[src/rtl/vga_timing_monitor.sv]
// VGA sync timing monitor: tracks beam position, checks line/frame/hsync
// geometry, locks after consecutive good frames and counts timing errors.
module vga_timing_monitor #(
    parameter int H_TOTAL     = 800,
    parameter int H_SYNC      = 96,
    parameter int V_TOTAL     = 525,
    parameter int LOCK_FRAMES = 2
) (
    input  logic       CLOCK_50,
    input  logic       reset_n,
    input  logic       pix_en,
    input  logic       hs,
    input  logic       vs,
    input  logic       blank_n,
    output logic [9:0] x,
    output logic [9:0] y,
    output logic       active,
    output logic       locked,
    output logic       err,
    output logic [7:0] err_count,
    output logic       frame_done
);

    localparam logic [9:0] X_LAST = 10'(H_TOTAL - 1);
    localparam logic [9:0] Y_LAST = 10'(V_TOTAL - 1);
    localparam logic [9:0] HS_LEN = 10'(H_SYNC);
    localparam logic [7:0] LOCK_N = 8'(LOCK_FRAMES);
    localparam logic [9:0] SAT10  = 10'h3FF;

    typedef enum logic [1:0] {SEARCH, ALIGN, LOCKED} state_t;

    state_t     state, state_nx;
    logic       hs_q, vs_q;
    logic [9:0] low_cnt;
    logic [7:0] good_cnt, good_nx;
    logic       hs_fall, hs_rise, vs_fall;
    logic       any_err, err_nx, done_nx;

    assign hs_fall = hs_q & ~hs;
    assign hs_rise = ~hs_q & hs;
    assign vs_fall = vs_q & ~vs;
    assign locked  = (state == LOCKED);

    // All three checks use pre-update x/y/low_cnt and merge into one error
    assign any_err = (hs_rise && low_cnt != HS_LEN)
                   | (hs_fall && x != X_LAST)
                   | (vs_fall && y != Y_LAST);

    always_comb begin
        state_nx = state;
        good_nx  = good_cnt;
        err_nx   = 1'b0;
        done_nx  = 1'b0;
        unique case (state)
            SEARCH: begin
                if (vs_fall) begin
                    state_nx = ALIGN;
                    good_nx  = 8'd0;
                end
            end
            ALIGN: begin
                if (any_err) begin
                    err_nx   = 1'b1;
                    state_nx = SEARCH;
                    good_nx  = 8'd0;
                end else if (vs_fall) begin
                    good_nx = good_cnt + 8'd1;
                    if (good_nx == LOCK_N) begin
                        state_nx = LOCKED;
                        done_nx  = 1'b1;
                    end
                end
            end
            LOCKED: begin
                if (any_err) begin
                    err_nx   = 1'b1;
                    state_nx = SEARCH;
                    good_nx  = 8'd0;
                end else if (vs_fall) begin
                    done_nx = 1'b1;
                end
            end
            default: begin
                state_nx = SEARCH;
                good_nx  = 8'd0;
            end
        endcase
    end

    always_ff @(posedge CLOCK_50 or negedge reset_n) begin
        if (!reset_n) begin
            state      <= SEARCH;
            good_cnt   <= 8'd0;
            hs_q       <= 1'b1;
            vs_q       <= 1'b1;
            low_cnt    <= 10'd0;
            x          <= 10'd0;
            y          <= 10'd0;
            active     <= 1'b0;
            err        <= 1'b0;
            err_count  <= 8'd0;
            frame_done <= 1'b0;
        end else begin
            err        <= 1'b0;
            frame_done <= 1'b0;
            if (pix_en) begin
                state      <= state_nx;
                good_cnt   <= good_nx;
                hs_q       <= hs;
                vs_q       <= vs;
                active     <= blank_n;
                err        <= err_nx;
                frame_done <= done_nx;
                if (err_nx && err_count != 8'hFF)
                    err_count <= err_count + 8'd1;
                if (hs_fall)
                    low_cnt <= 10'd1;
                else if (!hs && low_cnt != SAT10)
                    low_cnt <= low_cnt + 10'd1;
                if (hs_fall)
                    x <= 10'd0;
                else if (x != SAT10)
                    x <= x + 10'd1;
                if (vs_fall)
                    y <= 10'd0;
                else if (hs_fall && y != SAT10)
                    y <= y + 10'd1;
            end
        end
    end

endmodule

[config.mk]
export PLATFORM = ihp-sg13g2
export DESIGN_NAME = vga_timing_monitor
export DESIGN_NICKNAME = d
export VERILOG_FILES = /design/src/rtl/vga_timing_monitor.sv
export SDC_FILE = /design/constraint.sdc
export NUM_CORES = 1
export LEC_CHECK = 0
export BUFFER_PORTS_ARGS = -buffer_cell sg13g2_buf_2
export CAP_MARGIN = 25
export CORE_UTILIZATION = 52
export DETAILED_ROUTE_END_ITERATION = 8
export GPL_TIMING_DRIVEN = 0
export PLACE_DENSITY = 0.81
export SLEW_MARGIN = 10
export SYNTH_ARGS = -nofsm -noshare
export SYNTH_HDL_FRONTEND = slang
export SYNTH_SLANG_ARGS = --single-unit
[constraint.sdc]
create_clock -name CLOCK_50 -period 1.3 [get_ports CLOCK_50]
set_input_delay 0.13 -clock CLOCK_50 [delete_from_list [all_inputs] [get_ports CLOCK_50]]
set_output_delay 0.13 -clock CLOCK_50 [all_outputs]
set_load 0.01 [all_outputs]
### Word-level counts from Yosys, hierarchy flattened

Cells that the tools add are included.

* output and inout port bits: 32
* latch bits: 0
* register bits after elaboration: 53
* memories: 0
* bits in writable memories: 0
* bits in read-only memories: 0
* word-level logic and storage cells: 83
* bits of input ports: 6

* bitwise gates (word level): 8
* equal/unequal tests: 14
* add/subtract/negate cells: 5
* reductions and logical operators: 18
* muxes and demuxes: 27
* $mul: 0
* divide/modulo/power cells: 0
* $lt $le $gt $ge: 0
* shifts and indexed selects: 0

Operators with widths (count)
* 10-bit two-way mux: 6
* 10-bit != test (second input constant): 5
* 8-bit two-way mux: 4
* 10-bit by 1-bit adder with 10-bit output (second input constant): 3
* 8-bit case mux with 3 select lines: 1
* 8-bit by 1-bit adder with 8-bit output (second input constant): 2
* 2-bit two-way mux: 5
* 10-bit by 7-bit != test with 1-bit output (second input constant): 1
* 1-bit two-way mux: 9
* 8-bit by 2-bit == test with 1-bit output (second input constant): 1
* 8-bit != test (second input constant): 1
* 2-bit AND reduction: 4
* 1-bit logical AND: 6
* 3-bit != test (second input constant): 2
* 2-bit case mux with 3 select lines: 1
* 2-bit nonzero test: 3
* 5-bit AND reduction: 1
* 4-bit AND reduction: 1
* 1-bit bitwise AND: 3
* 1-bit inverter: 3
* 2-bit by 1-bit == test with 1-bit output (second input constant): 1
* 2-bit == test (second input constant): 1
* 2-bit logical NOT: 1
* 2-bit by 1-bit != test with 1-bit output (second input constant): 1
* other kinds (5): 6

### Depth between registers and ports, before layout

* depth in word-level cells: 9
* gate-level depth with buffers: 8
* gate-level depth less buffers: 6

### Worst setup path after synthesis

No wires, ideal clock.

* path type: register -> register
* start point: register x[0]
* end point: register x[2]
* period minus slack after synthesis: 1.289 ns
* data required time: 1.181 ns
* path buffers: 1
* arrival time: 1.170 ns
* library setup time: 0.119 ns
* path slack: 0.011 ns
* cell stages (with the launch flop): 8
* cell sequence: dfrbpq_1 and4_2 and4_1 nand3_1 buf_4 nand3_1 mux2_1 a21o_1

* longest elaborated chain between the ends: 3
* elaborated cells between the ends (all ways): 6
* classes of those cells: add/sub (1); eq/ne (1); mux (2); reduce/logical (2)

RTL lines
* start, declared: line 15 `output logic [9:0] x,`
* start signal, assigned: line 123 `x <= x + 10'd1;`
* 10-bit by 1-bit adder with 10-bit output / 10-bit != test (equally long branches): line 123, 122
* 10-bit two-way mux / 2-bit nonzero test (equally long branches)
* 10-bit two-way mux / 2-bit AND reduction (equally long branches)

Parallel ways exist; a longest one is shown, timed or not. The select of a mux whose other input is x is not followed.
A chain may end at the register's enable or synchronous reset.

### Worst setup path after layout

* start point: register y[0]
* end point: register y[3]

* longest elaborated chain between the ends: 4
* elaborated cells between the ends (all ways): 7
* classes of those cells: add/sub (1); eq/ne (1); mux (2); reduce/logical (3)

RTL lines
* start, declared: line 16 `output logic [9:0] y,`
* start signal, assigned: line 127 `y <= y + 10'd1;`
* branches (longest 4 deep; another with 10-bit by 1-bit adder with 10-bit output)

Several ways; the timed one is not identified. The select of a mux whose other input is x is not followed.

==> impl_metrics.py <==
metrics = {
    "detailed_routing": {
        "drt_first_pass_iters": 4,
        "wl_mm": 10.49,
        "vias": 2765,
        "post_drt_wl_per_cell_um": 23.89,
        "drtAntennaViolNets": 0,
        "drc": 0,
        "routed_via_density": 6.298,
        "drtIter0Drc": 164,
    },
    "clock_tree": {
        "tritoncts": "built",
        "cts.hold.buffers_added": 0,
        "insertion_delay_ps": 240,
        "clockBufferDepth": 2,
        "root_buffer": "buf_4",
        "cts_buffers": 9,
        "clock-sinks": 53,
        "clkSlewWorstSetupHoldPaths_ps": 60,
        "htree_num_levels": 3,
    },
    "synthesis": {
        "synth_area_leaders": "dfrbpq_1, o21ai_1, a21oi_1, nor2_1, nand3_1",
        "syn_area_um2": 5171,
        "synth_warnings": 1,
        "netlist.area_leader.share": 0.5022,
        "ys_types": 31,
        "synth_seq_cells": 53,
        "synth.net_count": 331,
        "avgSynthCellArea_um2": 15.91,
        "synthCells": 325,
        "yosysTopAreaCell": "dfrbpq_1",
        "ys_seq_area_frac": 0.5022,
    },
    "pwr": {
        "powerDensity_nw_per_um2": 639.5,
        "power_frac_clock": 0.153,
        "comb_power_share": 0.187,
        "seq_power_share": 0.661,
        "power.leakage_nw": 248.8,
        "ir_drop_uv": 9068,
        "swShare": 0.2249,
        "internal_power_mw": 3.178,
        "p_sw_mw": 0.9222,
        "finalPower_mw": 4.101,
    },
    "die": {
        "dieArea_um2": 18150,
        "ios": 38,
        "core_um2": 9765,
        "rows": 26,
        "dieWidth_um": 134.7,
        "start_util": 0.5295,
        "tap_cells": 0,
        "dieHeight_um": 134.7,
    },
    "setup_path": {
        "max_stage_delay_ps": 200,
        "crit_type": "reg -> reg",
        "worst-path-max-fanout": 5,
        "crit_chain": "buf_8 -> buf_1 -> and4_1 -> buf_8 -> and4_1 -> buf_8 -> a21oi_2 -> buf_2 -> a21oi_2 -> o21ai_1 -> o21ai_1",
        "arrival_ps": 1480,
        "end_kind": "flip-flop",
        "crit_path_frequent_cell": "buf_8",
        "cp-start-kind": "flip-flop",
        "reg2regPathDepth": 11,
        "crit_slowest_cell": "dfrbpq_2",
        "required_ps": 1410,
    },
    "placement": {
        "dp_hpwl_mm": 7.067,
        "place_inst": 381,
        "gp_congestion": 0.4880,
        "port-buffer-count": 37,
        "dp_worst_setup_slack_ps": -306.6,
    },
    "finish": {
        "nets": 444,
        "layoutNonFillerInstCount": 439,
        "layout_common_cells": "buf_1, buf_2, o21ai_1",
        "final_common_cell": "buf_1",
        "areaGrowthSynthToFinish_pct": 24.00,
        "ff_latch_area_um2": 2629,
        "drive_above_1_share": 0.2483,
        "fill_cells": 486,
        "multi_input_area_um2": 2415,
        "antenna_cells": 0,
    },
    "global_route": {
        "grt_pass1_vias": 2675,
        "globalRoute.totalOverflow": 0,
        "antenna_found_initial": 0,
        "grt_pass1_wl_mm": 16.23,
        "grt_usage": 0.07809,
        "grt_max_degree": 9,
    },
    "sta": {
        "grt_setup_unrepaired": "true",
        "holdWs_ps": 51.26,
        "fmax_mhz": 726.3,
        "fin_skew_ps": 13.25,
        "fin_crit_sh": 1.059,
        "relSlewSlack": 0.9025,
        "fin_ws_ps": -76.76,
        "maxSlewViolCount": 0,
        "finalCriticalPeriod_ps": 1377,
        "setup_viol": 25,
        "finalHoldViolCount": 0,
        "worstMarginPinSlew_ps": 244.5,
        "fanout_violations": 0,
    },
    "min_path": {
        "hold_path.class": "in -> reg",
        "min_path_cells": 2,
    },
    "status": {
        "failed_checks": "negative setup slack",
        "status": "finished with violations",
    },
    "run": {
        "cap_violations": 0,
    },
}
power by group through the flow:
stage                     sequential, mW  combinational (mW)  clock (mW)
after global placement              2.73               0.580           0
after floorplan                     2.73               0.359           0
final                               2.71               0.765       0.626
after global routing                2.73               0.847       0.720
after CTS                           2.70               0.738       0.644
after detailed placement            2.73               0.629           0
flip-flops by register name, indices dropped and copies added (netlist names):
| name | count |
|---|---|
| y | 10 |
| vs_q | 1 |
| frame_done | 1 |
| low_cnt | 10 |
| state | 2 |
| good_cnt | 8 |
| hs_q | 1 |
| x | 10 |
| active | 1 |
| err_count | 8 |
| err | 1 |
Yosys cell counts, drive strengths merged:
cell type / n
nand2b: 6
or2: 3
a221oi: 2
and4: 6
xnor2: 4
or3: 1
inv: 19
nor2b: 9
a21oi: 32
nand2: 19
nor4: 6
nand4: 9
nor3: 3
mux2: 3
o21ai: 38
nor2: 31
a21o: 5
xor2: 5
buf: 14
a22oi: 13
dfrbpq: 53
and3: 7
nand3: 22
and2: 15
critical path, delay by kind of cell (launching register included):
| family | cells | cell delay [ps] |
|---|---|---|
| compound gates | 4 | 280 |
| simple gates | 2 | 330 |
| flops | 1 | 200 |
| buf+inv | 5 | 420 |
routing by layer:
| layer | routed length, um | track usage | vias up |
|---|---|---|---|
| Metal1 | - | - | 1421 |
| Metal2 | 5642 | 0.2046 | 1265 |
| Metal3 | 4433 | 0.1180 | 79 |
| Metal4 | 413 | 0 | 0 |
| Metal5 | 0 | 0 | - |
logic make-up (layout without fill, tap and decap cells):
kind of cell,count (synthesis),count (layout),synth area share
AND/OR/NAND/NOR,137,137,0.2439
AO/OA/AOI/OAI,90,90,0.1690
flip-flops,53,53,0.5022
buffers and inverters,33,147,0.04913
XOR/XNOR,9,9,0.02527
multiplexers,3,3,0.01053
stage by stage:
step,utilization,TNS (ps),cell area [um^2]
CTS,0.6280,0,6133
global route,0.6566,-3050,6412
floorplan,-,0,5171
finish,0.6566,-953.0,6412
detailed placement,0.5780,-5010,5645
global placement,0.5639,-2109,5507
worst paths after layout:
path / from / end / slack, ps
worst min-delay path: vs / vs_q$_DFFE_PN1P_ / 50
max in group asynchronous: reset_n / x[2]$_DFFE_PN0P_ / 550
worst max register to register: y[0]$_DFFE_PN0P_ / y[3]$_DFFE_PN0P_ / -80
min in group asynchronous: reset_n / y[1]$_DFFE_PN0P_ / 380
worst min register to register: err_count[4]$_DFFE_PN0P_ / err_count[4]$_DFFE_PN0P_ / 300
worst max-delay path: y[0]$_DFFE_PN0P_ / y[3]$_DFFE_PN0P_ / -80
final cells by class:
type	instances	share of cell area
flip-flops and latches	53	0.4100
clock buffers	9	0.02037
plain buffers	12	0.02377
repair buffers	104	0.1505
multi-input cells	239	0.3766
inverters	19	0.01613
clock inverters	3	0.002547
repair_timing:
action                     CTS  global route
setup buffers               23            26
pin swaps                   13            18
gates resized for setup     38            27
setup endpoints to repair   34            29
(Power assumes the default switching activity.)
